--- src/rtl/snake_step_ctrl_if.sv ---
`default_nettype none
// +--------------------------------------------------------------------+
// | snake_step_ctrl_if : raster, button and game-status bundle         |
// | Revision 1.0                                                       |
// +--------------------------------------------------------------------+
interface snake_step_ctrl_if;
   logic [9:0] pos_x;
   logic [9:0] pos_y;
   logic       display_on;
   logic       btn_up;
   logic       btn_down;
   logic       btn_left;
   logic       btn_right;
   logic       btn_start;
   logic [1:0] state;
   logic [5:0] head_x;
   logic [4:0] head_y;
   logic       step;
   logic [9:0] score;
   logic       head_pix;

   modport slave (
      input  pos_x, pos_y, display_on,
      input  btn_up, btn_down, btn_left, btn_right, btn_start,
      output state, head_x, head_y, step, score, head_pix
   );

   modport master (
      output pos_x, pos_y, display_on,
      output btn_up, btn_down, btn_left, btn_right, btn_start,
      input  state, head_x, head_y, step, score, head_pix
   );
endinterface
`default_nettype wire

--- src/rtl/snake_step_ctrl.sv ---
`default_nettype none
// +--------------------------------------------------------------------+
// | snake_step_ctrl : frame-paced head stepping and IDLE/RUN/DEAD FSM  |
// | Revision 1.0                                                       |
// +--------------------------------------------------------------------+
module snake_step_ctrl #(
   parameter int GRID_W          = 40,
   parameter int GRID_H          = 30,
   parameter int CELL_SHIFT      = 4,
   parameter int V_ACTIVE        = 480,
   parameter int FRAMES_PER_STEP = 8,
   parameter int START_X         = 20,
   parameter int START_Y         = 15
) (
   input  wire logic        clk,
   input  wire logic        reset,
   snake_step_ctrl_if.slave bus
);

   localparam int C_FCW = (FRAMES_PER_STEP > 1) ? $clog2(FRAMES_PER_STEP) : 1;
   localparam logic [C_FCW-1:0] c_FC_LAST = C_FCW'(FRAMES_PER_STEP - 1);
   localparam logic [5:0] c_START_X = 6'(START_X);
   localparam logic [4:0] c_START_Y = 5'(START_Y);
   localparam logic [5:0] c_X_MAX   = 6'(GRID_W - 1);
   localparam logic [4:0] c_Y_MAX   = 5'(GRID_H - 1);
   localparam logic [9:0] c_VBLANK  = 10'(V_ACTIVE);
   localparam logic [9:0] c_SC_MAX  = 10'd1023;

   typedef enum logic [1:0] {
      ST_IDLE = 2'd0,
      ST_RUN  = 2'd1,
      ST_DEAD = 2'd2
   } state_t;

   // Encoding chosen so that the reverse of a direction is bit 0 inverted.
   typedef enum logic [1:0] {
      DIR_UP    = 2'd0,
      DIR_DOWN  = 2'd1,
      DIR_LEFT  = 2'd2,
      DIR_RIGHT = 2'd3
   } dir_t;

   state_t           r_state;
   state_t           w_state_nxt;
   dir_t             r_dir;
   dir_t             r_pend;
   dir_t             w_cand;
   logic             w_cand_vld;
   logic             w_accept;
   logic [C_FCW-1:0] r_frame_cnt;
   logic [5:0]       r_head_x;
   logic [4:0]       r_head_y;
   logic [5:0]       w_nx;
   logic [4:0]       w_ny;
   logic             w_oob;
   logic             w_fs;
   logic             w_step_fire;
   logic             w_restart;
   logic             w_pix_hit;
   logic             r_step;
   logic             r_head_pix;
   logic [9:0]       r_score;

   assign w_fs        = (bus.pos_y == c_VBLANK) && (bus.pos_x == 10'd0);
   assign w_step_fire = (r_state == ST_RUN) && w_fs && (r_frame_cnt == c_FC_LAST);
   assign w_pix_hit   = bus.display_on
                        && ((bus.pos_x >> CELL_SHIFT) == {4'd0, r_head_x})
                        && ((bus.pos_y >> CELL_SHIFT) == {5'd0, r_head_y});

   always_comb begin
      w_cand_vld = bus.btn_up | bus.btn_down | bus.btn_left | bus.btn_right;
      w_cand     = DIR_RIGHT;
      if (bus.btn_up)
         w_cand = DIR_UP;
      else if (bus.btn_down)
         w_cand = DIR_DOWN;
      else if (bus.btn_left)
         w_cand = DIR_LEFT;
      w_accept = w_cand_vld && (w_cand != dir_t'({r_dir[1], ~r_dir[0]}));
   end

   always_comb begin
      w_nx  = r_head_x;
      w_ny  = r_head_y;
      w_oob = 1'b0;
      case (r_pend)
         DIR_UP:    if (r_head_y == 5'd0)    w_oob = 1'b1; else w_ny = r_head_y - 5'd1;
         DIR_DOWN:  if (r_head_y == c_Y_MAX) w_oob = 1'b1; else w_ny = r_head_y + 5'd1;
         DIR_LEFT:  if (r_head_x == 6'd0)    w_oob = 1'b1; else w_nx = r_head_x - 6'd1;
         default:   if (r_head_x == c_X_MAX) w_oob = 1'b1; else w_nx = r_head_x + 6'd1;
      endcase
   end

   always_ff @(posedge clk or negedge reset) begin
      if (!reset)
         r_state <= ST_IDLE;
      else
         r_state <= w_state_nxt;
   end

   always_comb begin
      w_state_nxt = r_state;
      w_restart   = 1'b0;
      case (r_state)
         ST_IDLE: if (bus.btn_start) w_state_nxt = ST_RUN;
         ST_RUN:  if (w_step_fire && w_oob) w_state_nxt = ST_DEAD;
         ST_DEAD: begin
            if (bus.btn_start) begin
               w_state_nxt = ST_IDLE;
               w_restart   = 1'b1;
            end
         end
         default: w_state_nxt = ST_IDLE;
      endcase
   end

   always_ff @(posedge clk or negedge reset) begin
      if (!reset) begin
         r_head_x    <= c_START_X;
         r_head_y    <= c_START_Y;
         r_dir       <= DIR_RIGHT;
         r_pend      <= DIR_RIGHT;
         r_frame_cnt <= '0;
         r_step      <= 1'b0;
         r_score     <= '0;
         r_head_pix  <= 1'b0;
      end else begin
         r_step     <= w_step_fire;
         r_head_pix <= w_pix_hit;

         if (r_state != ST_RUN)
            r_frame_cnt <= '0;
         else if (w_fs)
            r_frame_cnt <= (r_frame_cnt == c_FC_LAST) ? '0 : r_frame_cnt + 1'b1;

         if (w_restart) begin
            r_head_x <= c_START_X;
            r_head_y <= c_START_Y;
            r_dir    <= DIR_RIGHT;
            r_pend   <= DIR_RIGHT;
            r_score  <= '0;
         end else if (r_state == ST_RUN) begin
            // Capture is suspended on the step edge so a request is always
            // judged against the direction that is actually committed.
            if (w_step_fire) begin
               r_dir <= r_pend;
               if (!w_oob) begin
                  r_head_x <= w_nx;
                  r_head_y <= w_ny;
                  if (r_score != c_SC_MAX)
                     r_score <= r_score + 10'd1;
               end
            end else if (w_accept) begin
               r_pend <= w_cand;
            end
         end
      end
   end

   assign bus.state    = r_state;
   assign bus.head_x   = r_head_x;
   assign bus.head_y   = r_head_y;
   assign bus.step     = r_step;
   assign bus.score    = r_score;
   assign bus.head_pix = r_head_pix;

endmodule
`default_nettype wire

--- src/flat_wrapper.sv ---
// flat-port wrapper written by rule: the top's interface ports become plain ports
module snake_step_ctrl_flat 
#(
   parameter int GRID_W          = 40,
   parameter int GRID_H          = 30,
   parameter int CELL_SHIFT      = 4,
   parameter int V_ACTIVE        = 480,
   parameter int FRAMES_PER_STEP = 8,
   parameter int START_X         = 20,
   parameter int START_Y         = 15
)
  (clk, reset, bus_pos_x, bus_pos_y, bus_display_on, bus_btn_up, bus_btn_down, bus_btn_left, bus_btn_right, bus_btn_start, bus_state, bus_head_x, bus_head_y, bus_step, bus_score, bus_head_pix);
  snake_step_ctrl_if bus_i ();
  input  wire logic clk;
  input  wire logic reset;
  input wire logic [$bits(bus_i.pos_x)-1:0] bus_pos_x;
  input wire logic [$bits(bus_i.pos_y)-1:0] bus_pos_y;
  input wire logic [$bits(bus_i.display_on)-1:0] bus_display_on;
  input wire logic [$bits(bus_i.btn_up)-1:0] bus_btn_up;
  input wire logic [$bits(bus_i.btn_down)-1:0] bus_btn_down;
  input wire logic [$bits(bus_i.btn_left)-1:0] bus_btn_left;
  input wire logic [$bits(bus_i.btn_right)-1:0] bus_btn_right;
  input wire logic [$bits(bus_i.btn_start)-1:0] bus_btn_start;
  output wire logic [$bits(bus_i.state)-1:0] bus_state;
  output wire logic [$bits(bus_i.head_x)-1:0] bus_head_x;
  output wire logic [$bits(bus_i.head_y)-1:0] bus_head_y;
  output wire logic [$bits(bus_i.step)-1:0] bus_step;
  output wire logic [$bits(bus_i.score)-1:0] bus_score;
  output wire logic [$bits(bus_i.head_pix)-1:0] bus_head_pix;
  assign bus_i.pos_x = bus_pos_x;
  assign bus_i.pos_y = bus_pos_y;
  assign bus_i.display_on = bus_display_on;
  assign bus_i.btn_up = bus_btn_up;
  assign bus_i.btn_down = bus_btn_down;
  assign bus_i.btn_left = bus_btn_left;
  assign bus_i.btn_right = bus_btn_right;
  assign bus_i.btn_start = bus_btn_start;
  assign bus_state = bus_i.state;
  assign bus_head_x = bus_i.head_x;
  assign bus_head_y = bus_i.head_y;
  assign bus_step = bus_i.step;
  assign bus_score = bus_i.score;
  assign bus_head_pix = bus_i.head_pix;
  snake_step_ctrl #(.GRID_W(GRID_W), .GRID_H(GRID_H), .CELL_SHIFT(CELL_SHIFT), .V_ACTIVE(V_ACTIVE), .FRAMES_PER_STEP(FRAMES_PER_STEP), .START_X(START_X), .START_Y(START_Y)) u_core (.clk(clk), .reset(reset), .bus(bus_i));
endmodule
--- config.mk ---
export PLATFORM = ihp-sg13g2
export DESIGN_NAME = snake_step_ctrl_flat
export DESIGN_NICKNAME = d
export VERILOG_FILES = /design/src/rtl/snake_step_ctrl_if.sv /design/src/rtl/snake_step_ctrl.sv /design/src/flat_wrapper.sv
export SDC_FILE = /design/constraint.sdc
export NUM_CORES = 1
export LEC_CHECK = 0
export BUFFER_PORTS_ARGS = -buffer_cell sg13g2_buf_2
export CAP_MARGIN = 10
export CELL_PAD_IN_SITES_DETAIL_PLACEMENT = 0
export CELL_PAD_IN_SITES_GLOBAL_PLACEMENT = 1
export CORE_MARGIN = 25
export CORE_UTILIZATION = 47
export CTS_CLUSTER_SIZE = 6
export DETAILED_ROUTE_END_ITERATION = 10
export GPL_TIMING_DRIVEN = 0
export PLACE_DENSITY = 0.95
export SLEW_MARGIN = 20
export SYNTH_ARGS = -nofsm -noshare
export SYNTH_HDL_FRONTEND = slang
export SYNTH_SLANG_ARGS = --single-unit
export TNS_END_PERCENT = 20
--- constraint.sdc ---
create_clock -name clk -period 4.2 [get_ports clk]
set_input_delay 1.05 -clock clk [delete_from_list [all_inputs] [get_ports clk]]
set_output_delay 1.05 -clock clk [all_outputs]
set_load 0.01 [all_outputs]
==> summary.md, run 1 <==
| Metric | Value |
|---|---|
| Status | complete, no violations |
| Resized cells post-CTS | 0 |
| Depth of the CTS H-tree | 3 |
| Fin cells | 352 |
| Final Hold Viols | 0 |
| # IOs | 53 |
| 1st-iter DRT viols | 178 |
| Max clock buf depth | 2 |
| Mapped Nets | 305 |
| Fillers | 481 |
| Slew margin rel. | 85.6% |
| Design Power | 0.000599 W |
| WP data arrival | 2.36 ns |
| Initial Utilization | 49.4% |
| Num rows | 24 |
| CP Max Fanout | 8 |
| Flops & latches, synth | 32 |
| Post-Syn Area per Cell | 15.1 µm² |
| Crit Path Class | primary input to register |
| Most frequent cells in the layout | buf_2, nor2_1, dfrbpq_1 |
| Unique masters post-synth | 33 |
| HP Class | register to register |
| Post-synthesis sequential area ratio | 37.4% |
| Flop2flop setup slack | 2.63 ns |
| Sequential cell area | 1570 µm² |
| Via density | 6.21 |
| Reg2reg end | u_core.bus.head_x[4] |
| R2r startpoint | u_core.bus.state[0] |
| Die X | 144 µm |
| Max incr delay on CP | 0.26 ns |
| Hold Path Sink | u_core.r_dir[1] |
| Vias post-DR | 2185 |
| Setup slack after layout | 1.94 ns |
| Final setup TNS | 0 ns |
| Die footprint | 20900 µm² |
| Post-Syn Area | 4190 µm² |
| Nets | 382 |
| Area occupied by multi-input gates | 2410 µm² |
| Routed WL | 9.48 mm |
| Fin crit period | 2.26 ns |
| Worst path bufs/invs | 3 |
| Crit. End Element | register |
| Pwr Density | 122 nW/µm² |
| Most common cell after layout, fill and taps aside | buf_2 |
| Fin Clk Skew | 0.00805 ns |
| Fmax | 442 MHz |
| Max-fanout violation count | 0 |
| Root buf cell | buf_4 |
| PortBufs | 52 |
| Clk Latency, worst-skew pair | 0.22 ns |
| CTS tree | done |
| Hpwl dp | 7.62 mm |
| Drt pass-1 iters | 4 |
| Final number of setup-violating endpoints | 0 |
| Dpl cells | 343 |
| Pins Over Slew Limit | 0 |
| Clock-pin transition on the worst setup and hold timing paths | 0.04 ns |
| Total grt overflow | 0 |
| Postcts setup bufs | 0 |
| Routability Congestion | 0.565 |
| Crit-path leading delay family | simple AND/OR/NAND/NOR gates |
| Die H | 144 µm |
| WL per Instance | 26.9 µm |
| N_taps | 0 |
| Initial antenna violation count | 0 |
| Place WS | 1.71 ns |
| # diodes | 0 |
| Share of cells above drive strength 1 | 25.0% |
| Startpoint Class | primary input |
| Leakage | 246 nW |
| RSZ-0062 raised after global routing | no |
| Largest net degree at the start of global routing | 9 |
| Routed Antenna Nets | 0 |
| Final period utilization | 53.8% |
| Cells after Synth | 277 |
| # DRC | 0 |
| # hold bufs at CTS | 0 |
| Critical path cell sequence | buf_2 -> nor4_2 -> nand3_1 -> or4_1 -> buf_4 -> buf_1 -> nor3_2 -> mux2_1 |
| CTS buffer count | 9 |
| Worst Tran Pin Value | 0.361 ns |
| Global-route wire length before repair | 15.0 mm |
| Synth warnings | 1 |
| CTS Sinks | 32 |
| Reg2reg path depth | 7 |
| Hold path depth | 2 |
| Vias in the first global route | 2280 |
| CORE AREA | 8490 µm² |
| P&R area growth vs syn | 16.8% |
| Tot GR Track Use | 6.24% |
| Slowest-stage cell, CP | or4_1 |
| Worst vdd ir | 0.00247 V |
| WP data required | 4.30 ns |
| Max Cap Violations | 0 |
| Worst Hold Launch | u_core.r_dir[1] |
==> worst min-delay path: cells and delay by family, from the launching register on <==
family / cells / cell delay, ns
simple gates: 1 / 0.04
flops: 1 / 0.20
compound gates: 1 / 0.05
==> stage by stage <==
| step | hold slack, ns | cell area (µm²) | utilization, % |
|---|---|---|---|
| CTS | 0.321 | 4900 | 57.7 |
| finish | 0.326 | 4900 | 57.7 |
| detailed placement | 0.308 | 4770 | 56.2 |
| global route | 0.351 | 4900 | 57.7 |
| floorplan | 0.290 | 4190 | - |
| global placement | 0.310 | 4670 | 55.0 |
==> worst max-delay path by stage <==
stage                       startpoint  depth (start not counted)                    to
after floorplan           bus_pos_x[2]                          5   u_core.bus.score[8]
after global placement    bus_pos_y[6]                          6   u_core.bus.score[8]
after detailed placement  bus_pos_y[6]                          8  u_core.bus.head_x[4]
after CTS                 bus_pos_y[6]                          8  u_core.bus.head_x[4]
after global routing      bus_pos_y[6]                          8  u_core.bus.head_x[3]
final                     bus_pos_x[2]                          8  u_core.bus.head_x[4]
==> cell families (layout without fill, tap and decap cells) <==
kind of cell	after synthesis	count (layout)	share of synthesized area [%]
and+or+nand+nor	155	155	38.2
muxes	16	16	6.92
AOI/OAI and AO/OA	28	28	6.75
buffers and inverters	30	105	5.23
xor gates and xnor gates	16	16	5.54
DFF	32	32	37.4
==> routing by layer <==
metal / routed length, µm / track usage [%]
Metal3: 4350 / 10.1
Metal2: 4980 / 15.3
Metal5: 37 / 0
Metal4: 115 / 0.107
==> registers in the layout, summed over array words and instances (netlist names) <==
name and flops:
u_core.bus.head_y 5, u_core.bus.score 10, u_core.r_frame_cnt 3, u_core.r_dir 2, u_core.bus.head_x 6, u_core.bus.step 1
u_core.r_pend 2, u_core.bus.state 2, u_core.bus.head_pix 1
==> report_power, final <==
part	internal, W	total, W	switching (W)
registers	0.000399	0.000401	0.00000121
logic	0.0000200	0.0000450	0.0000250
clock network	0.0000783	0.000153	0.0000750
total	0.000498	0.000599	0.000101
==> Yosys cell counts (all sizes together) <==
master / number / share of area (%)
nand3: 14 / 3.0
and2: 14 / 3.0
xnor2: 9 / 3.1
nor2: 40 / 6.9
nor2b: 10 / 2.2
nand3b: 7 / 2.1
mux2: 16 / 6.9
nand4: 11 / 2.9
nand2b: 6 / 1.3
and3: 5 / 1.5
inv: 17 / 2.2
or2: 2 / 0.43
buf: 13 / 3.0
xor2: 7 / 2.4
a221oi: 3 / 1.0
a21oi: 13 / 2.8
a22oi: 1 / 0.26
dfrbpq: 32 / 37
nor3: 20 / 6.6
and4: 4 / 1.4
nand2: 7 / 1.2
a21o: 3 / 0.91
or4: 3 / 1.0
o21ai: 8 / 1.7
nor4: 10 / 3.9
or3: 2 / 0.61
==> cell type report <==
cell class	instances	share of cell area, %
buffer	13	2.59
sequential	32	32.0
timing repair buffer	66	11.7
clock buffer	9	2.67
multi-input combinational	215	49.1
inverter	17	1.89
No activity file was read; power rests on OpenSTA's default activity.
==> run 2, diff against run 1 <==
--- a/config.mk
+++ b/config.mk
@@ -10,11 +10,11 @@
 export CELL_PAD_IN_SITES_DETAIL_PLACEMENT = 0
 export CELL_PAD_IN_SITES_GLOBAL_PLACEMENT = 1
 export CORE_MARGIN = 25
-export CORE_UTILIZATION = 47
+export CORE_UTILIZATION = 44
 export CTS_CLUSTER_SIZE = 6
 export DETAILED_ROUTE_END_ITERATION = 10
 export GPL_TIMING_DRIVEN = 0
-export PLACE_DENSITY = 0.95
+export PLACE_DENSITY = 0.93
 export SLEW_MARGIN = 20
 export SYNTH_ARGS = -nofsm -noshare
 export SYNTH_HDL_FRONTEND = slang
==> constraint.sdc (replaced) <==
create_clock -name clk -period 2.2 [get_ports clk]
set_input_delay 0.55 -clock clk [delete_from_list [all_inputs] [get_ports clk]]
set_output_delay 0.55 -clock clk [all_outputs]
set_load 0.01 [all_outputs]
==> run 2 against run 1 <==
Against the previous run:
- critical path depth is the same
- design area did not move
- non-clock buffer count did not move
- cell count unchanged
- core utilization shrank 4.2 points
- sequential cell count unchanged
- total power is 90% higher
- first-iteration DRC count up 7.3%
- clock power increased by 86%
- critical endpoint is now u_core.bus.head_x[2]
- largest power group unchanged
==> summary.md, run 2 (synthesized netlist as in run 1, its figures left out) <==
| Metric | Value |
|---|---|
| Status | complete, no violations |
| Flop2flop setup slack | 0.58 ns (-2.05 ns) |
| Placed inst area | 4770 µm² (unchanged) |
| P&R area growth vs syn | 16.8% (unchanged) |
| Max clock buf depth | 2 (unchanged) |
| Crit-path leading delay family | simple AND/OR/NAND/NOR gates |
| Max incr delay on CP | 0.28 ns (+0.02 ns) |
| Final setup TNS | 0 ns (unchanged) |
| Worst Hold Launch | u_core.r_dir[1] |
| Max-fanout violation count | 0 (unchanged) |
| CORE AREA | 9160 µm² (+7.9%) |
| PortBufs | 52 (unchanged) |
| Max Cap Violations | 0 (unchanged) |
| Vias post-DR | 2233 (+2.2%) |
| Hpwl dp | 7.86 mm (+3.2%) |
| Routability Congestion | 0.555 (-1.8%) |
| Fin crit period | 1.80 ns |
| Global-route wire length before repair | 15.1 mm (+0.67%) |
| Pins Over Slew Limit | 0 (unchanged) |
| Initial Utilization | 45.8% (-3.6 points) |
| Nets | 382 (unchanged) |
| # hold bufs at CTS | 0 (unchanged) |
| Initial antenna violation count | 0 (unchanged) |
| Pwr Density | 232 nW/µm² (+90%) |
| R2r startpoint | u_core.bus.state[0] |
| Startpoint Class | primary input |
| Die H | 148 µm (+2.2%) |
| Worst path bufs/invs | 3 (unchanged) |
| # IOs | 53 (unchanged) |
| WP data arrival | 1.91 ns (-0.45 ns) |
| Critical path cell sequence | buf_2 -> nor2b_2 -> nand4_1 -> or4_1 -> buf_4 -> buf_1 -> nor3_2 -> mux2_1 |
| Depth of the CTS H-tree | 3 (unchanged) |
| Worst vdd ir | 0.00287 V (+16%) |
| WP data required | 2.30 ns (-2.00 ns) |
| # diodes | 0 (unchanged) |
| CTS buffer count | 9 (unchanged) |
| Leakage | 292 nW (+18%) |
| Slew margin rel. | 85.0% (-0.66 points) |
| Reg2reg path depth | 7 (unchanged) |
| Hold Path Sink | u_core.r_dir[1] |
| Final Hold Viols | 0 (unchanged) |
| Root buf cell | buf_4 |
| HP Class | register to register |
| Fin Clk Skew | 0.00411 ns (-0.00395 ns) |
| Max reg flops | 10 (unchanged) |
| Die X | 148 µm (+2.2%) |
| Vias in the first global route | 2210 (-3.1%) |
| Worst-case hold slack | 0.331 ns (+0.00503 ns) |
| Postcts setup bufs | 0 (unchanged) |
| Clock-pin transition on the worst setup and hold timing paths | 0.04 ns (about the same) |
| Slowest-stage cell, CP | or4_1 |
| Crit. End Element | register |
| WL per Instance | 27.6 µm (+2.4%) |
| Resized cells post-CTS | 0 (unchanged) |
| Final number of setup-violating endpoints | 0 (unchanged) |
| Routed Antenna Nets | 0 (unchanged) |
| CTS Sinks | 32 (unchanged) |
| Fillers | 523 (+8.7%) |
| Most frequent cells in the layout | buf_2, nor2_1, dfrbpq_1 |
| Routed WL | 9.71 mm (+2.4%) |
| Die footprint | 21800 µm² (+4.4%) |
| RSZ-0062 raised after global routing | no |
| Largest net degree at the start of global routing | 9 (unchanged) |
| N_taps | 0 (unchanged) |
| Clk Latency, worst-skew pair | 0.22 ns (about the same) |
| CP Max Fanout | 8 (unchanged) |
| Reg2reg end | u_core.bus.head_x[2] |
| Share of cells above drive strength 1 | 25.0% (unchanged) |
| # DRC | 0 (unchanged) |
| Most common cell after layout, fill and taps aside | buf_2 |
| Final period utilization | 82.0% |
| Tot GR Track Use | 6.18% (-0.063 points) |
| Via density | 6.34 (+2.2%) |
| Hold path depth | 2 (unchanged) |
| Final instance area | 4900 µm² (unchanged) |
| CTS tree | done |
| Fmax | 554 MHz |
| Crit Path Class | primary input to register |
| 1st-iter DRT viols | 191 (+7.3%) |
| Drt pass-1 iters | 4 (unchanged) |
| Worst Tran Pin Value | 0.377 ns (+0.0166 ns) |
| Num rows | 25 (+4.2%) |
| Total grt overflow | 0 (unchanged) |
## run 2: cell counts in the layout (fill, tap and decap cells not counted)
No cell type changed its count.
## run 2: final cells by class
cell class	count	area, µm²	area share, %
Inverter	17	92.5	1.89
Clock buffer	9	131	2.67
Timing Repair Buffer	66	573	11.7
Sequential cell	32	1570	32.0
Multi-Input combinational cell	215	2410	49.1
Buffer	13	127	2.59
## run 2: worst min-delay path, stage by stage (launching register included)
cell and delay, ns:
dfrbpq_1 0.19, nand2_1 0.04, a21oi_1 0.06
## run 2: stage by stage
stage / total power [W] / worst slack (ns) / instances / util [%]
after global placement: 0.000852 / 0.300 / 329 / 50.9
after detailed placement: 0.000858 / 0.176 / 343 / 52.0
final: 0.00114 / 0.396 / 352 / 53.5
after global routing: 0.00117 / 0.326 / 352 / 53.5
after CTS: 0.00114 / 0.409 / 352 / 53.5
after floorplan: 0.000817 / 0.605 / 277 / -
## run 2: how the worst max path moves through the flow
| stage | from | endpoint | slack [ns] | depth (start not counted) |
|---|---|---|---|---|
| final | bus_pos_y[6] | u_core.bus.head_x[2] | 0.40 | 8 |
| after global routing | bus_pos_y[6] | u_core.bus.head_y[2] | 0.33 | 8 |
| after CTS | bus_pos_y[6] | u_core.bus.head_x[2] | 0.41 | 8 |
| after detailed placement | bus_pos_y[6] | u_core.bus.head_x[2] | 0.18 | 8 |
| after global placement | bus_pos_y[6] | u_core.bus.score[8] | 0.30 | 6 |
| after floorplan | bus_pos_x[2] | u_core.bus.score[8] | 0.61 | 5 |
## run 2: layer usage
| metal | track usage [%] | routed length [µm] |
|---|---|---|
| Metal2 | 15.9 | 4950 |
| Metal4 | 0.127 | 337 |
| Metal5 | 0 | 4 |
| Metal3 | 9.44 | 4420 |
## run 2: report_power, final
group	switching (W)	internal, W
sequential	0.00000238	0.000763
combinational	0.0000479	0.0000381
clock	0.000136	0.000149
total	0.000186	0.000950
==> run 3, diff against run 2 <==
--- a/config.mk
+++ b/config.mk
@@ -5,16 +5,17 @@
 export SDC_FILE = /design/constraint.sdc
 export NUM_CORES = 1
 export LEC_CHECK = 0
+export ABC_AREA = 1
 export BUFFER_PORTS_ARGS = -buffer_cell sg13g2_buf_2
 export CAP_MARGIN = 10
 export CELL_PAD_IN_SITES_DETAIL_PLACEMENT = 0
 export CELL_PAD_IN_SITES_GLOBAL_PLACEMENT = 1
 export CORE_MARGIN = 25
-export CORE_UTILIZATION = 44
+export CORE_UTILIZATION = 38
 export CTS_CLUSTER_SIZE = 6
 export DETAILED_ROUTE_END_ITERATION = 10
 export GPL_TIMING_DRIVEN = 0
-export PLACE_DENSITY = 0.93
+export PLACE_DENSITY = 0.89
 export SLEW_MARGIN = 20
 export SYNTH_ARGS = -nofsm -noshare
 export SYNTH_HDL_FRONTEND = slang
==> constraint.sdc (replaced) <==
create_clock -name clk -period 1.5 [get_ports clk]
set_input_delay 0.375 -clock clk [delete_from_list [all_inputs] [get_ports clk]]
set_output_delay 0.375 -clock clk [all_outputs]
set_load 0.01 [all_outputs]
==> run 3 against run 2 <==
Against the previous run:
- count of clock-buffer cells in the layout did not move
- sequential power is 53% higher
- clock power up 48%
- cell count is 13% higher
- synthesized cell count is 13% higher
- sequential cell count unchanged
- highest routed layer is now Metal4
==> summary.md, run 3 <==
| Metric | Value |
|---|---|
| CTS buffer count | 9 (unchanged) |
| Most common cell after layout, fill and taps aside | nand2_1 |
| Count leader, synth | nand2_1 |
| HP Class | register to register |
| CORE AREA | 10000 µm² (+9.7%) |
| Flops & latches, synth | 32 (unchanged) |
| Fin Clk Skew | 0.00364 ns (-0.000463 ns) |
| Max reg flops | 10 (unchanged) |
| Design Power | 0.00179 W (+57%) |
| Pwr Density | 369 nW/µm² (+59%) |
| Main synth FF type | dfrbpq_1 |
| Area fraction of the dominant cell type after synthesis | 38.8% (+1.5 points) |
| Reg2reg end | u_core.bus.score[5] |
| Clk Latency, worst-skew pair | 0.22 ns (about the same) |
| Final number of setup-violating endpoints | 0 (unchanged) |
| # DRC | 0 (unchanged) |
| Fmax | 722 MHz |
| Commonest cells post-synth | nand2_1, inv_1, dfrbpq_1 |
| Root buf cell | buf_4 |
| Largest net degree at the start of global routing | 9 (unchanged) |
| P&R area growth vs syn | 20.0% |
| Fin crit period | 1.38 ns |
| Flop2flop setup slack | 0.12 ns (-0.46 ns) |
| Post-Syn Area | 4040 µm² (-3.8%) |
| Vias in the first global route | 2422 (+9.6%) |
| Startpoint Class | primary input |
| Leakage | 349 nW (+20%) |
| RSZ-0062 raised after global routing | yes |
| Worst vdd ir | 0.00459 V (+60%) |
| R2r startpoint | u_core.bus.score[2] |
| WL per Instance | 23.9 µm (-13%) |
| Routed Antenna Nets | 0 (unchanged) |
| Fillers | 614 (+17%) |
| Worst Hold Launch | u_core.r_dir[1] |
| Synth warnings | 1 (unchanged) |
| Reg2reg path depth | 11 (+4) |
| Worst Tran Pin Value | 0.268 ns (-0.110 ns) |
| Pins Over Slew Limit | 0 (unchanged) |
| Global-route wire length before repair | 15.2 mm (+0.67%) |
| Area occupied by multi-input gates | 2210 µm² (-8.2%) |
| Hold Path Sink | u_core.r_dir[1] |
| Sequential cell area | 1570 µm² (+0.23%) |
| Most frequent cells in the layout | nand2_1, buf_2, inv_1 |
| Post-Syn Area per Cell | 12.9 µm² (-15%) |
| # diodes | 0 (unchanged) |
| Die footprint | 23400 µm² (+7.5%) |
| Routability Congestion | 0.544 (-2.0%) |
| Hold path depth | 2 (unchanged) |
| Crit-path leading delay family | simple AND/OR/NAND/NOR gates |
| Final Hold Viols | 0 (unchanged) |
| Initial Utilization | 40.2% (-5.6 points) |
| Share of cells above drive strength 1 | 24.2% (-0.82 points) |
| Slowest-stage cell, CP | nand3_1 |
| Drt pass-1 iters | 4 (unchanged) |
| CTS tree | done |
| Max incr delay on CP | 0.21 ns (-0.07 ns) |
| Top post-synthesis cells by area | dfrbpq_1, nand2_1, xnor2_1 |
| Nets | 427 (+12%) |
| Final instance area | 4840 µm² (-1.1%) |
| Most frequent CP cell | nand2_1 |
| Clock-pin transition on the worst setup and hold timing paths | 0.04 ns (about the same) |
| 1st-iter DRT viols | 154 (-19%) |
| Vias post-DR | 2290 (+2.6%) |
| Critical path cell sequence | buf_2 -> nor2_1 -> nand2_1 -> nor3_2 -> nand3_1 -> nor3_2 -> buf_2 -> nand2_2 -> nor2_2 -> nand2_1 -> nand2_1 |
| Worst path bufs/invs | 2 (-1) |
| Post-synthesis sequential area ratio | 38.8% (+1.5 points) |
| Max clock buf depth | 2 (unchanged) |
| Die H | 153 µm (+3.7%) |
| Routed WL | 9.48 mm (-2.4%) |
| Metal2 WL | 4.85 mm (-1.9%) |
| N_taps | 0 (unchanged) |
| Metal4 routed WL | 317 µm (-5.9%) |
| Metal3 wire len | 4.31 mm (-2.5%) |
| Initial antenna violation count | 0 (unchanged) |
| Die X | 153 µm (+3.7%) |
| Placed inst area | 4590 µm² (-3.8%) |
| Mapped Nets | 341 (+12%) |
| Cells after Synth | 313 (+13%) |
| Final period utilization | 92.3% |
| Synth area leader | dfrbpq_1 |
| # IOs | 53 (unchanged) |
| Slew margin rel. | 89.3% (+4.4 points) |
| WP data required | 1.60 ns (-0.70 ns) |
| Via density | 5.77 (-9.1%) |
| WP data arrival | 1.49 ns (-0.42 ns) |
| Max Cap Violations | 0 (unchanged) |
| Max-fanout violation count | 0 (unchanged) |
| Num rows | 26 (+4.0%) |
| Tot GR Track Use | 5.69% (-0.49 points) |
| Crit path from | bus_pos_x[2] |
| Status | complete, no violations |
| Crit. End Element | register |
| Unique masters post-synth | 25 (-24%) |
| CTS Sinks | 32 (unchanged) |
| PortBufs | 52 (unchanged) |
| Crit Path Class | primary input to register |
| Depth of the CTS H-tree | 3 (unchanged) |
| CP Max Fanout | 6 (-2) |
| Hpwl dp | 7.64 mm (-2.8%) |
| Total grt overflow | 0 (unchanged) |
==> run 3: cell count changes after synthesis, moves of 6 or more <==
cell / before / now
nand2_1: 7 / 78
inv_1: 17 / 39
and2_1: 14 / 2
nor2_1: 40 / 22
o21ai_1: 8 / 16
nor2_2: 0 / 9
a21oi_1: 13 / 6
xnor2_1: 9 / 16
mux2_1: 16 / 0
nand3_1: 14 / 25
nor2b_1: 9 / 3
nor3_2: 13 / 3
==> run 3: stage by stage <==
| step | hold slack [ns] | setup TNS, ns | instances | worst slack (ns) | utilization, % |
|---|---|---|---|---|---|
| 6_report | 0.309 | 0 | 397 | 0.115 | 48.2 |
| 5_1_grt | 0.321 | -0.0292 | 397 | -0.0104 | 48.2 |
| 4_1_cts | 0.309 | 0 | 387 | 0.00147 | 47.2 |
| 3_5_place_dp | 0.297 | -4.02 | 376 | -0.302 | 45.7 |
| 3_3_place_gp | 0.290 | -2.23 | 365 | -0.142 | 44.9 |
| 2_1_floorplan | 0.278 | 0 | 313 | 0.181 | - |
==> run 3: cell families after synthesis <==
family	count (synthesis)	share of synthesized area [%]
AOI/OAI and AO/OA	30	7.28
xor gates and xnor gates	24	8.63
buffers and inverters	46	6.61
DFF	32	38.8
and+or+nand+nor	181	38.7
==> run 3: worst max path at each step <==
stage	end	depth (start not counted)
floorplan	u_core.bus.score[1]	8
finish	u_core.bus.head_y[0]	11
CTS	u_core.bus.score[1]	10
global placement	u_core.bus.head_y[1]	10
detailed placement	u_core.bus.score[1]	10
global route	u_core.bus.score[7]	11
==> run 3: area by class of cell <==
type	instances	area share, %
Sequential cell	32	32.4
Clock buffer	9	2.70
Buffer	4	0.674
Multi-Input combinational cell	235	45.6
Timing Repair Buffer	75	13.6
Inverter	42	4.95
==> run 3: timing repair <==
item	in CTS	in global routing
pin swaps	2	3
hold buffers	0	0
gates resized for setup	5	5
setup endpoints to repair	14	19
cloned	0	0
setup buffers	2	10
==> run 3: routing by layer <==
metal,GRT usage [%],vias to the layer above,part of all wire [%]
Metal5,0,-,0
Metal4,0,0,3.3
Metal3,9.07,43,45
Metal2,14.3,1027,51
Metal1,-,1220,-
==> run 3: tightest hold or removal path, delay by kind of cell (launching register included) <==
kind / cells / cell delay [ns]
AOI/OAI and AO/OA: 1 / 0.04
DFF: 1 / 0.19
and+or+nand+nor: 1 / 0.05
==> run 3: power breakdown <==
group,switching (W),internal [W]
Combinational,0.000113,0.0000788
Clock,0.000201,0.000219
Sequential,0.0000154,0.00116
Total,0.000330,0.00145
